[src/rtl/bcd_to_excess3_serial.sv]
// Bit-serial BCD to Excess-3 converter.
// Digits arrive LSB first, one bit per clock, back-to-back. Z is the matching
// Excess-3 bit in the same cycle (serial add of 0011). Digits above 9 raise Err
// on their last bit; ValidCnt counts completed in-range digits and saturates.
module bcd_to_excess3_serial #(
  parameter int unsigned CNT_W = 8
) (
  input  logic             Clk,
  input  logic             Rst,
  input  logic             X,
  output logic             Z,
  output logic [1:0]       BitPos,
  output logic             DigitDone,
  output logic             Err,
  output logic [CNT_W-1:0] ValidCnt
);

  // State encoding is {bit position[1:0], carry, aux}; aux holds b1 in the
  // B2 states and h = b1 | b2 in the B3 states, unused (0) elsewhere.
  typedef enum logic [3:0] {
    B0       = 4'b0000,
    B1_C0    = 4'b0100,
    B1_C1    = 4'b0110,
    B2_C0B0  = 4'b1000,
    B2_C0B1  = 4'b1001,
    B2_C1B0  = 4'b1010,
    B2_C1B1  = 4'b1011,
    B3_C0H0  = 4'b1100,
    B3_C0H1  = 4'b1101,
    B3_C1H0  = 4'b1110,
    B3_C1H1  = 4'b1111
  } state_t;

  localparam logic [CNT_W-1:0] CNT_MAX = '1;

  state_t     state;
  state_t     state_nxt;
  logic [1:0] pos;
  logic       carry;
  logic       aux;

  assign pos   = state[3:2];
  assign carry = state[1];
  assign aux   = state[0];

  // State register; reset abandons any partial digit.
  always_ff @(posedge Clk or negedge Rst) begin
    if (!Rst) begin
      state <= B0;
    end else begin
      state <= state_nxt;
    end
  end

  // Next state: advance bit position, update carry and range tracking.
  always_comb begin
    state_nxt = B0;
    unique case (pos)
      2'd0: state_nxt = state_t'({2'd1, X, 1'b0});
      2'd1: state_nxt = state_t'({2'd2, X | carry, X});
      2'd2: state_nxt = state_t'({2'd3, X & carry, aux | X});
      2'd3: state_nxt = B0;
      default: state_nxt = B0;
    endcase
  end

  // Mealy outputs: serial sum bit, digit boundary and range error, all held
  // low while reset is asserted.
  always_comb begin
    Z         = 1'b0;
    DigitDone = 1'b0;
    Err       = 1'b0;
    BitPos    = pos;
    unique case (pos)
      2'd0: Z = ~X;
      2'd1: Z = X ^ ~carry;
      2'd2: Z = X ^ carry;
      2'd3: begin
        Z         = X ^ carry;
        DigitDone = 1'b1;
        Err       = X & aux;
      end
      default: Z = 1'b0;
    endcase
    if (!Rst) begin
      Z         = 1'b0;
      DigitDone = 1'b0;
      Err       = 1'b0;
    end
  end

  // Saturating count of digits completed without a range error.
  always_ff @(posedge Clk or negedge Rst) begin
    if (!Rst) begin
      ValidCnt <= '0;
    end else if (DigitDone && !Err && (ValidCnt != CNT_MAX)) begin
      ValidCnt <= ValidCnt + CNT_W'(1);
    end
  end

endmodule

[config.mk]
export PLATFORM = asap7
export DESIGN_NAME = bcd_to_excess3_serial
export DESIGN_NICKNAME = d
export VERILOG_FILES = /design/src/rtl/bcd_to_excess3_serial.sv
export SDC_FILE = /design/constraint.sdc
export NUM_CORES = 1
export LEC_CHECK = 0
export BUFFER_PORTS_ARGS = -buffer_cell BUFx2_ASAP7_75t_R
export CORE_AREA = 3 3 7.1 7.3
export CORNER = BC
export CTS_BUF_LIST = BUFx8_ASAP7_75t_R
export CTS_CLUSTER_SIZE = 20
export DETAILED_ROUTE_END_ITERATION = 12
export DIE_AREA = 0 0 10.1 10.3
export PLACE_DENSITY = 0.88
export SYNTH_ARGS = -nofsm -noshare
export SYNTH_HDL_FRONTEND = slang
export SYNTH_SLANG_ARGS = --single-unit
export TNS_END_PERCENT = 10
[constraint.sdc]
# times in ps, capacitances in fF
create_clock -name Clk -period 548 [get_ports Clk]
set_clock_uncertainty 15 [all_clocks]
set_input_delay 27.4 -clock Clk [delete_from_list [all_inputs] [get_ports Clk]]
set_output_delay 27.4 -clock Clk [all_outputs]
set_load 5 [all_outputs]
==> results.md, run 1 <==
| Quantity | Reported |
|:---|:---|
| Outcome | completed |
| Final Net Count | 102 |
| Min-delay worst type | input port to flop |
| Synthesis-to-finish area growth | 32.21% |
| Die Outline Area | 104.0 sq um |
| Slew Limit Fails | 0 |
| RR Startpoint | ValidCnt[0]$_DFFE_PN0P_ |
| Final count of negative-setup-slack endpoints | 0 |
| Pwr Density | 12030 nW/um^2 |
| Synthesized instance count | 69 |
| Inserted Clock Buffers | 3 |
| Final Instance Area | 12.63 sq um |
| Final estimated routing congestion in global placement | 0.4809 |
| F_max | 4583 MHz |
| Fraction of layout cells with a size suffix above 1 | 0.3776 |
| Insertion delay to the later sink of the worst-skew pair | 32 ps |
| CTS H-Tree Depth | 1 |
| Detailed-routing iteration count for the pre-antenna-repair pass | 4 |
| Setup slack on the worst flop-to-flop path | 359 ps |
| Worst EP arrival | 176 ps |
| RSZ-0062 raised after global routing | no |
| Kind of start point of the critical path | flop |
| 1st-iter DRT viols | 28 |
| M4 wire length | 18 um |
| TritonCTS clock tree | built |
| Number of cell instances on the worst register-to-register path | 4 |
| Synth Warn # | 1 |
| Post-synthesis cell area | 9.550 sq um |
| Critical path class | flop to output port |
| Overall die height | 10.30 um |
| Worst setup path start | state[2]$_DFF_PN0_ |
| Clock-pin slew on the worst setup and hold paths | 9 ps |
| Routed length on M2 | 69 um |
| Data required, critical path | 506 ps |
| Transition time at the pin with the least slew margin | 40.97 ps |
| Portion of the clock cycle consumed by the worst path in the final layout | 0.3982 |
| Effective utilization at floorplan | 0.5822 |
| Vias after detailed routing | 654 |
| Seq/Total Area, Yosys | 0.4763 |
| Distinct cells, synth | 23 |
| Global-route wire length before repair | 310 um |
| Maximum number of pins on one net before global-route repair | 13 |
| Slowest cell on crit path | DFFASRHQNx1 |
| Cell Chain, Critical Path | INVx1 -> AND3x1 -> OR3x1 -> AOI21x1 -> BUFx2 |
| GR Util All Layers | 0.02387 |
| Post-place instance area | 11.78 sq um |
| Count of port buffers added during placement | 15 |
| Leakage power figure | 6.507 nW |
| Max-cap viol count | 0 |
| CP Capture Type | output port |
| CTS Buffer Depth | 2 |
| End of the worst hold path | state[1]$_DFF_PN0_ |
| Total I/O pin count | 16 |
| Diodes inserted | 0 |
| Clock period minus worst slack | 218.2 ps |
| Critical path fanouts, max | 6 |
| Drt wl/cell | 1.500 um |
| Number of core rows | 15 |
| VDD IR-drop max | 0.002830 V |
| Crit path buf inv count | 2 |
| Total DRC errors in the routed layout | 0 |
| Startpoint of the tightest hold check path | X |
| Width of the chip | 10.10 um |
| Capture instance of the worst register-to-register path | ValidCnt[1]$_DFFE_PN0P_ |
| Cts-stage hold buffer count | 2 |
| Largest stage delay on the critical path | 55 ps |
| Clk root buf | BUFx8 |
| Post-synthesis register bit count | 12 |
| Total power after layout | 0.1519 mW |
| Floorplan Core Area | 16.40 sq um |
| Post-DRT Antenna Nets | 0 |
| Average size of a mapped cell | 0.1384 sq um |
| Overall routed net length | 192 um |
| Vias in the first global route | 674 |
| Slew headroom | 0.8720 |
| Final total negative setup slack | 0 ps |
| Length of routed M3 wiring | 95 um |
| Depth of the worst hold-timing path | 2 |
| Number of hold-slack violations in the final timing report | 0 |
| Num Clock Sinks | 12 |
| Buffers inserted during post-CTS setup optimization | 0 |
| Mean number of vias per cell | 5.109 |
| Estimated wirelength of the detail-placed design | 158.3 um |
| Total overflow reported by the global router | 0 |
| Crit-path leading delay family | flip-flops |
| # resized after CTS | 0 |
## Yosys cell counts
cell | instances | share of area
AND2x2 | 3 | 0.027
AND3x1 | 3 | 0.027
AO21x1 | 5 | 0.046
AOI21x1 | 1 | 0.012
AOI22x1 | 2 | 0.031
BUFx2 | 3 | 0.023
DFFASRHQNx1 | 12 | 0.48
INVx1 | 14 | 0.064
INVx2 | 1 | 0.0061
NAND2x1 | 1 | 0.0092
NOR2x1 | 2 | 0.018
OA211x2 | 1 | 0.012
OA21x2 | 2 | 0.021
OAI21x1 | 1 | 0.012
OR2x2 | 1 | 0.0092
OR3x1 | 4 | 0.037
OR3x2 | 2 | 0.021
OR4x1 | 3 | 0.032
OR5x1 | 1 | 0.012
OR5x2 | 1 | 0.014
TIEHIx1 | 1 | 0.0046
XNOR2x2 | 4 | 0.067
XOR2x2 | 1 | 0.017
## state kept, by name, indices dropped and copies added, names as in the netlist
| register | cells |
|---|---|
| ValidCnt | 8 |
| state | 4 |
## how the worst max path moves through the flow
stage                         endpoint  slack (ps)  depth (start not counted)
2_1_floorplan  ValidCnt[0]$_DFFE_PN0P_         365                          4
3_3_place_gp   ValidCnt[0]$_DFFE_PN0P_         356                          6
3_5_place_dp   ValidCnt[0]$_DFFE_PN0P_         353                          6
4_1_cts                              Z         329                          5
5_1_grt                              Z         325                          5
6_report                             Z         330                          5
## metal layers
metal,GRT usage,part of all wire,up-vias
M1,-,-,269
M2,0.04182,0.36,347
M3,0.04511,0.49,26
M4,0.01768,0.094,12
M5,0.01292,0.052,0
M6,0,0,0
M7,0,0,-
## stage by stage
stage	util	setup WS [ps]	std cells	hold WS, ps
final	0.7698	329.8	128	3.674
after global routing	0.7698	324.8	128	3.969
after CTS	0.7698	329.4	128	3.659
after detailed placement	0.7182	352.8	122	16.59
after global placement	0.7182	356.1	122	17.12
after floorplan	-	365.1	80	-4.504
## cells by family after synthesis
kind of cell | synth area share
AND/OR/NAND/NOR | 0.2076
buffers and inverters | 0.09313
AO/OA/AOI/OAI | 0.1344
flip-flops | 0.4763
XOR/XNOR | 0.08397
other | 0.004580
## layout make-up
type / count / area [sq um]
Tie cell: 12 / 0.5249
Clock buffer: 4 / 0.6998
Timing Repair Buffer: 17 / 1.239
Tap cell: 30 / 0.8748
Inverter: 15 / 0.6707
Sequential cell: 12 / 4.549
Multi-Input combinational cell: 38 / 4.068
Fill cell: 82 / 3.776
## cell usage in the layout (no fill, tap or decap)
| master | count |
|---|---|
| BUFx2 | 17 |
| INVx1 | 14 |
| DFFASRHQNx1 | 12 |
| TIEHIx1 | 12 |
| AO21x1 | 5 |
| OR3x1 | 4 |
| XNOR2x2 | 4 |
| BUFx8 | 4 |
| AND3x1 | 3 |
| AND2x2 | 3 |
| OR4x1 | 3 |
| OA21x2 | 2 |
| OR3x2 | 2 |
| NOR2x1 | 2 |
| AOI22x1 | 2 |
| XOR2x2 | 1 |
| INVx2 | 1 |
| OAI21x1 | 1 |
| AOI21x1 | 1 |
| OR5x2 | 1 |
| NAND2x1 | 1 |
| OA211x2 | 1 |
| OR2x2 | 1 |
| OR5x1 | 1 |
## where the power goes
part	internal (mW)	leakage, nW	switching (mW)
Clock	0.0328	0.609	0.0120
Sequential	0.0423	1.41	0.00961
Combinational	0.0237	4.49	0.0314
No activity file was read; power rests on OpenSTA's default activity.
==> inputs of run 2 (changes only) <==
--- a/config.mk
+++ b/config.mk
@@ -6,13 +6,13 @@
 export NUM_CORES = 1
 export LEC_CHECK = 0
 export BUFFER_PORTS_ARGS = -buffer_cell BUFx2_ASAP7_75t_R
-export CORE_AREA = 3 3 7.1 7.3
+export CORE_MARGIN = 3
+export CORE_UTILIZATION = 50
 export CORNER = BC
 export CTS_BUF_LIST = BUFx8_ASAP7_75t_R
 export CTS_CLUSTER_SIZE = 20
 export DETAILED_ROUTE_END_ITERATION = 12
-export DIE_AREA = 0 0 10.1 10.3
-export PLACE_DENSITY = 0.88
+export PLACE_DENSITY = 0.81
 export SYNTH_ARGS = -nofsm -noshare
 export SYNTH_HDL_FRONTEND = slang
 export SYNTH_SLANG_ARGS = --single-unit
==> constraint.sdc (replaced) <==
# times in ps, capacitances in fF
create_clock -name Clk -period 180 [get_ports Clk]
set_clock_uncertainty 15 [all_clocks]
set_input_delay 9 -clock Clk [delete_from_list [all_inputs] [get_ports Clk]]
set_output_delay 9 -clock Clk [all_outputs]
set_load 5 [all_outputs]
==> results.md, run 2 (same netlist as run 1, synthesis figures left out) <==
| Quantity | Reported | vs previous |
|:---|:---|:---|
| Outcome | finished, violations left |  |
| Violations in the final reports | negative setup slack |  |
| Clock period minus worst slack | 185.7 ps |  |
| Cell Chain, Critical Path | BUFx3 -> INVx3 -> AND2x4 -> OR3x1 -> AOI21x1 -> BUFx3 |  |
| Max-cap viol count | 0 | unchanged |
| Kind of start point of the critical path | flop |  |
| Mean number of vias per cell | 5.307 | +3.9% |
| Critical path fanouts, max | 4 | -2 |
| Final cell count without fillers | 140 | +9.4% |
| Count of port buffers added during placement | 15 | unchanged |
| Total I/O pin count | 16 | unchanged |
| Share of total power in combinational logic | 0.435 | +0.072 |
| 1st-iter DRT viols | 22 | -21% |
| Width of the chip | 10.37 um | +2.7% |
| Final count of negative-setup-slack endpoints | 3 | +3 |
| Number of hold-slack violations in the final timing report | 0 | unchanged |
| Die Outline Area | 107.5 sq um | +3.4% |
| Net switching fraction of the power | 0.3604 | +0.01133 |
| Leading cell type in the layout, fill and taps excluded | BUFx2 |  |
| CP Capture Type | output port |  |
| Maximum number of pins on one net before global-route repair | 13 | unchanged |
| Transition time at the pin with the least slew margin | 39.34 ps | -1.628 ps |
| Slack of the critical path | -5.740 ps | -335.5 ps |
| Leakage power figure | 7.733 nW | +19% |
| Synthesis-to-finish area growth | 43.82% |  |
| Vias after detailed routing | 743 | +14% |
| Portion of the clock cycle consumed by the worst path in the final layout | 1.032 |  |
| Crit-path leading delay family | buffers and inverters |  |
| Fraction of layout cells with a size suffix above 1 | 0.4727 | +0.09518 |
| Overall routed net length | 218 um | +14% |
| Sequential group share of total power | 0.329 | -0.013 |
| Internal power contribution | 0.2959 mW | +200% |
| Final Net Count | 115 | +13% |
| CTS Buffer Depth | 2 | unchanged |
| Register with the most flip-flops | ValidCnt |  |
| Pre-CTS WS | 1.088 ps | -351.8 ps |
| Flip-flop count of the largest register after layout | 8 | unchanged |
| Worst slack on hold paths | 2.666 ps | -1.008 ps |
| Overall die height | 10.37 um | +0.68% |
| Slowest cell on crit path | DFFASRHQNx1 |  |
| GR Util All Layers | 0.02637 | +0.002498 |
| Largest regs | ValidCnt: 8 flops, state: 4 flops |  |
| Total overflow reported by the global router | 0 | unchanged |
| Clock power frac | 0.236 | -0.059 |
| Detailed-routing iteration count for the pre-antenna-repair pass | 4 | unchanged |
| Data required, critical path | 156 ps | -350 ps |
| VDD IR-drop max | 0.009127 V | +220% |
| Worst EP arrival | 162 ps | -14 ps |
| Slew Limit Fails | 0 | unchanged |
| Net switching power figure | 0.1667 mW | +210% |
| Post-DRT Antenna Nets | 0 | unchanged |
| Drt wl/cell | 1.557 um | +3.8% |
| Final total negative setup slack | -7.792 ps | -7.792 ps |
| Global-route wire length before repair | 359 um | +16% |
| Num Clock Sinks | 12 | unchanged |
| Insertion delay to the later sink of the worst-skew pair | 32 ps | about the same |
| Floorplan Core Area | 17.50 sq um | +6.7% |
| Effective utilization at floorplan | 0.5458 | -0.03641 |
| Top library cells by usage in the layout, fill and taps aside | 19 x BUFx2, 13 x INVx1, 12 x DFFASRHQNx1, 12 x TIEHIx1, 11 x BUFx3 |  |
| Largest stage delay on the critical path | 42 ps | -13 ps |
| Min-delay worst type | input port to flop |  |
| TritonCTS clock tree | built |  |
| Estimated wirelength of the detail-placed design | 170.8 um | +7.9% |
| Number of core rows | 15 | unchanged |
| Slew headroom | 0.8771 | +0.005088 |
| CTS H-Tree Depth | 1 | unchanged |
| Diodes inserted | 0 | unchanged |
| Vias in the first global route | 735 | +9.1% |
| Inserted Clock Buffers | 3 | unchanged |
| Critical path class | flop to output port |  |
| Crit path buf inv count | 3 | +1 |
| Total DRC errors in the routed layout | 0 | unchanged |
| Pwr Density | 33680 nW/um^2 | +180% |
| Final estimated routing congestion in global placement | 0.5029 | +4.6% |
| RSZ-0062 raised after global routing | yes |  |
| Post-placement cell count | 129 | +5.7% |
| Clock-pin slew on the worst setup and hold paths | 9 ps | about the same |
| Total power after layout | 0.4626 mW | +200% |
| Clk root buf | BUFx8 |  |
| F_max | 5384 MHz |  |
| Most repeated library cell on the critical path | BUFx3 |  |
-- run 2: layout make-up --
type                    count  area, sq um
fillers                    88        3.762
multi-input cells          38        4.199
repair buffers             30        2.347
clock buffers               3       0.5249
well taps                  30       0.8748
inverters                  15       0.7144
tie cells                  12       0.5249
flip-flops and latches     12        4.549
-- run 2: metrics by stage --
| step | utilization | cell area, sq um |
|---|---|---|
| 2_1_floorplan | - | 10.05 |
| 3_3_place_gp | 0.7092 | 12.41 |
| 3_5_place_dp | 0.7092 | 12.41 |
| 4_1_cts | 0.7817 | 13.68 |
| 5_1_grt | 0.7850 | 13.73 |
| 6_report | 0.7850 | 13.73 |
-- run 2: final timing paths --
kind / from / end / slack [ps] / depth (start not counted)
setup reg to reg: ValidCnt[0]$_DFFE_PN0P_ / ValidCnt[0]$_DFFE_PN0P_ / -0.3 / 3
max in group asynchronous: Rst / ValidCnt[7]$_DFFE_PN0P_ / 128 / 5
hold reg to reg: ValidCnt[4]$_DFFE_PN0P_ / ValidCnt[4]$_DFFE_PN0P_ / 36 / 2
hold / removal: X / ValidCnt[7]$_DFFE_PN0P_ / 3 / 4
setup / recovery: state[3]$_DFF_PN0_ / Z / -6 / 6
min in group asynchronous: Rst / ValidCnt[5]$_DFFE_PN0P_ / 11 / 5
-- run 2: power by group through the flow --
stage	Clock [mW]	Sequential, mW	Combinational, mW
4_1_cts	0.109	0.152	0.204
2_1_floorplan	0	0.156	0.127
3_3_place_gp	0	0.153	0.199
3_5_place_dp	0	0.153	0.201
5_1_grt	0.114	0.154	0.212
6_report	0.109	0.152	0.201
-- run 2: repair_timing --
item,4_1_cts,5_1_grt
endpoints found under the hold margin,14,0
gates resized for setup,5,1
pin swaps,2,3
hold buffers,5,0
endpoints found under the setup margin,2,7
setup buffers,3,0
-- run 2: layer usage --
metal	wire length, um	up-vias	global-route usage
M1	-	294	-
M2	70	393	0.04774
M3	114	40	0.05346
M4	16	16	0.01323
M5	16	0	0.01407
M6	0	0	0
M7	0	-	0
-- run 2: worst reg2reg max path, stage delays in order (launching register included) --
cell and delay (ps):
DFFASRHQNx1 47, OR5x2 50, OA211x2 33, XNOR2x2 23
==> inputs of run 3 (changes only) <==
--- a/config.mk
+++ b/config.mk
@@ -6,13 +6,16 @@
 export NUM_CORES = 1
 export LEC_CHECK = 0
 export BUFFER_PORTS_ARGS = -buffer_cell BUFx2_ASAP7_75t_R
+export CAP_MARGIN = 25
+export CELL_PAD_IN_SITES_DETAIL_PLACEMENT = 0
+export CELL_PAD_IN_SITES_GLOBAL_PLACEMENT = 2
 export CORE_MARGIN = 3
-export CORE_UTILIZATION = 50
+export CORE_UTILIZATION = 32
 export CORNER = BC
 export CTS_BUF_LIST = BUFx8_ASAP7_75t_R
 export CTS_CLUSTER_SIZE = 20
 export DETAILED_ROUTE_END_ITERATION = 12
-export PLACE_DENSITY = 0.81
+export PLACE_DENSITY = 0.8
 export SYNTH_ARGS = -nofsm -noshare
 export SYNTH_HDL_FRONTEND = slang
 export SYNTH_SLANG_ARGS = --single-unit
==> results.md, run 3 (same netlist as run 1, synthesis figures left out) <==
| Quantity | Reported | vs previous |
|:---|:---|:---|
| Number of hold-slack violations in the final timing report | 0 | unchanged |
| CTS Buffer Depth | 2 | unchanged |
| Violations in the final reports | negative setup slack |  |
| Leakage power figure | 8.382 nW | +8.4% |
| CTS H-Tree Depth | 1 | unchanged |
| Top library cells by usage in the layout, fill and taps aside | 18 x BUFx2, 14 x BUFx3, 13 x INVx1, 12 x DFFASRHQNx1, 12 x TIEHIx1 |  |
| Number of cell instances on the worst register-to-register path | 3 | unchanged |
| Fraction of layout cells with a size suffix above 1 | 0.4912 | +0.01850 |
| Routed length on M2 | 81 um | +16% |
| Clock period minus worst slack | 182.5 ps | -3.265 ps |
| Worst setup path start | state[3]$_DFF_PN0_ |  |
| Largest regs | ValidCnt: 8 flops, state: 4 flops |  |
| Post-placement cell count | 139 | +7.8% |
| Width of the chip | 11.46 um | +11% |
| Pwr Density | 34600 nW/um^2 | +2.7% |
| Diodes inserted | 0 | unchanged |
| Critical path fanouts, max | 3 | -1 |
| RSZ-0062 raised after global routing | yes |  |
| TritonCTS clock tree | built |  |
| Leading cell type in the layout, fill and taps excluded | BUFx2 |  |
| Multi-input gate area | 4.257 sq um | +1.4% |
| Drt wl/cell | 1.441 um | -7.5% |
| Maximum number of pins on one net before global-route repair | 13 | unchanged |
| Number of core rows | 19 | +4 |
| Final Net Count | 118 | +2.6% |
| Flip-flop count of the largest register after layout | 8 | unchanged |
| Reg area | 4.549 sq um | unchanged |
| Slew Limit Fails | 0 | unchanged |
| Floorplan Core Area | 27.70 sq um | +58% |
| Outcome | finished, violations left |  |
| Data required, critical path | 156 ps | about the same |
| Slack of the critical path | -2.474 ps | +3.265 ps |
| Min-delay worst type | input port to flop |  |
| Estimated wirelength of the detail-placed design | 173.3 um | +1.5% |
| Num Clock Sinks | 12 | unchanged |
| Post-DRT Antenna Nets | 0 | unchanged |
| Layout filler cell count | 175 | +99% |
| Inserted Clock Buffers | 3 | unchanged |
| Critical path destination | Z |  |
| Insertion delay to the later sink of the worst-skew pair | 32 ps | about the same |
| Total I/O pin count | 16 | unchanged |
| M4 wire length | 21 um | +31% |
| 1st-iter DRT viols | 5 | -77% |
| VDD IR-drop max | 0.01129 V | +24% |
| Length of routed M3 wiring | 105 um | -7.9% |
| Transition time at the pin with the least slew margin | 39.35 ps | +0.009766 ps |
| RR Startpoint | ValidCnt[0]$_DFFE_PN0P_ |  |
| Total DRC errors in the routed layout | 0 | unchanged |
| Final count of negative-setup-slack endpoints | 2 | -1 |
| F_max | 5480 MHz | +1.8% |
| Capture instance of the worst register-to-register path | ValidCnt[0]$_DFFE_PN0P_ |  |
| Detailed-routing iteration count for the pre-antenna-repair pass | 2 | -2 |
| Die Outline Area | 131.4 sq um | +22% |
| Final estimated routing congestion in global placement | 0.4609 | -8.4% |
| Mean number of vias per cell | 4.961 | -6.5% |
| CP Capture Type | output port |  |
| Worst EP arrival | 158 ps | -3 ps |
| Kind of start point of the critical path | flop |  |
| Effective utilization at floorplan | 0.3447 | -0.2011 |
| Slew headroom | 0.8770 | about the same |
| Critical path class | flop to output port |  |
| Total power after layout | 0.5029 mW | +8.7% |
| Synthesis-to-finish area growth | 52.21% |  |
| Overall routed net length | 219 um | +0.46% |
| Vias after detailed routing | 754 | +1.5% |
| Setup slack on the worst flop-to-flop path | -0.2 ps | about the same |
| Overall die height | 11.46 um | +11% |
| Clock-pin slew on the worst setup and hold paths | 9 ps | about the same |
| Count of port buffers added during placement | 15 | unchanged |
| GR Util All Layers | 0.02057 | -0.005797 |
| Clk root buf | BUFx8 |  |
| Vias in the first global route | 786 | +6.9% |
| Register with the most flip-flops | ValidCnt |  |
| Global-route wire length before repair | 356 um | -0.84% |
| Portion of the clock cycle consumed by the worst path in the final layout | 1.014 | -0.01814 |
| Final cell count without fillers | 152 | +8.6% |
| Total overflow reported by the global router | 0 | unchanged |
| Max-cap viol count | 0 | unchanged |
## run 3: cell count changes in the layout (fill, tap and decap cells not counted)
cell,before,now
AND2x2,2,1
BUFx6f,0,1
AND2x4,1,2
BUFx8,3,4
BUFx3,11,14
BUFx2,19,18
## run 3: stage by stage
stage               hold slack (ps)  setup TNS [ps]  worst slack, ps  cell area [sq um]  utilization
floorplan                    -22.90               0           0.5531              10.05            -
global placement              11.34               0            3.382              12.82       0.4626
detailed placement            11.53               0           0.8274              12.82       0.4626
CTS                          0.5276          -5.619           -2.965              14.26       0.5147
global route                  2.708          -10.48           -6.634              14.54       0.5247
finish                       0.6516          -2.677           -2.474              14.54       0.5247
## run 3: worst min path at each step
stage	startpoint	to	slack [ps]	depth (start not counted)
after CTS	X	ValidCnt[7]$_DFFE_PN0P_	0.5	4
after floorplan	Rst	ValidCnt[0]$_DFFE_PN0P_	-23	0
after global routing	X	ValidCnt[7]$_DFFE_PN0P_	3	4
after detailed placement	Rst	ValidCnt[2]$_DFFE_PN0P_	12	2
final	X	ValidCnt[7]$_DFFE_PN0P_	0.7	4
after global placement	Rst	ValidCnt[3]$_DFFE_PN0P_	11	2
## run 3: cell type report
cell class	count	share of cell area
Timing Repair Buffer	33	0.1846
Clock buffer	4	0.04814
Sequential cell	12	0.3129
Inverter	15	0.04915
Tie cell	12	0.03611
Tap cell	38	0.07623
Multi-Input combinational cell	38	0.2929
## run 3: critical path, stage by stage, from the launching register on
cell and delay (ps):
DFFASRHQNx1 42, BUFx3 17, INVx3 5, AND2x4 14, OR3x1 20, AOI21x1 8
BUFx3 17
## run 3: report_power, final
part	switching, mW	total [mW]	internal, mW	leakage (nW)
clock	0.0372	0.137	0.100	0.609
combinational	0.115	0.218	0.102	6.37
sequential	0.0192	0.148	0.129	1.41
## run 3: layer usage
| layer | part of all wire | global-route usage | vias to the layer above |
|---|---|---|---|
| M5 | 0.050 | 0.007796 | 0 |
| M7 | 0 | 0 | - |
| M2 | 0.37 | 0.04040 | 410 |
| M3 | 0.48 | 0.03981 | 32 |
| M4 | 0.096 | 0.01249 | 11 |
| M6 | 0 | 0 | 0 |
| M1 | - | - | 301 |
## run 3: what timing repair did
item,in CTS,in global routing
endpoints found under the hold margin,14,0
hold buffers,5,0
setup buffers,3,1
endpoints found under the setup margin,2,7
gates resized for setup,5,5
pin swaps,3,5
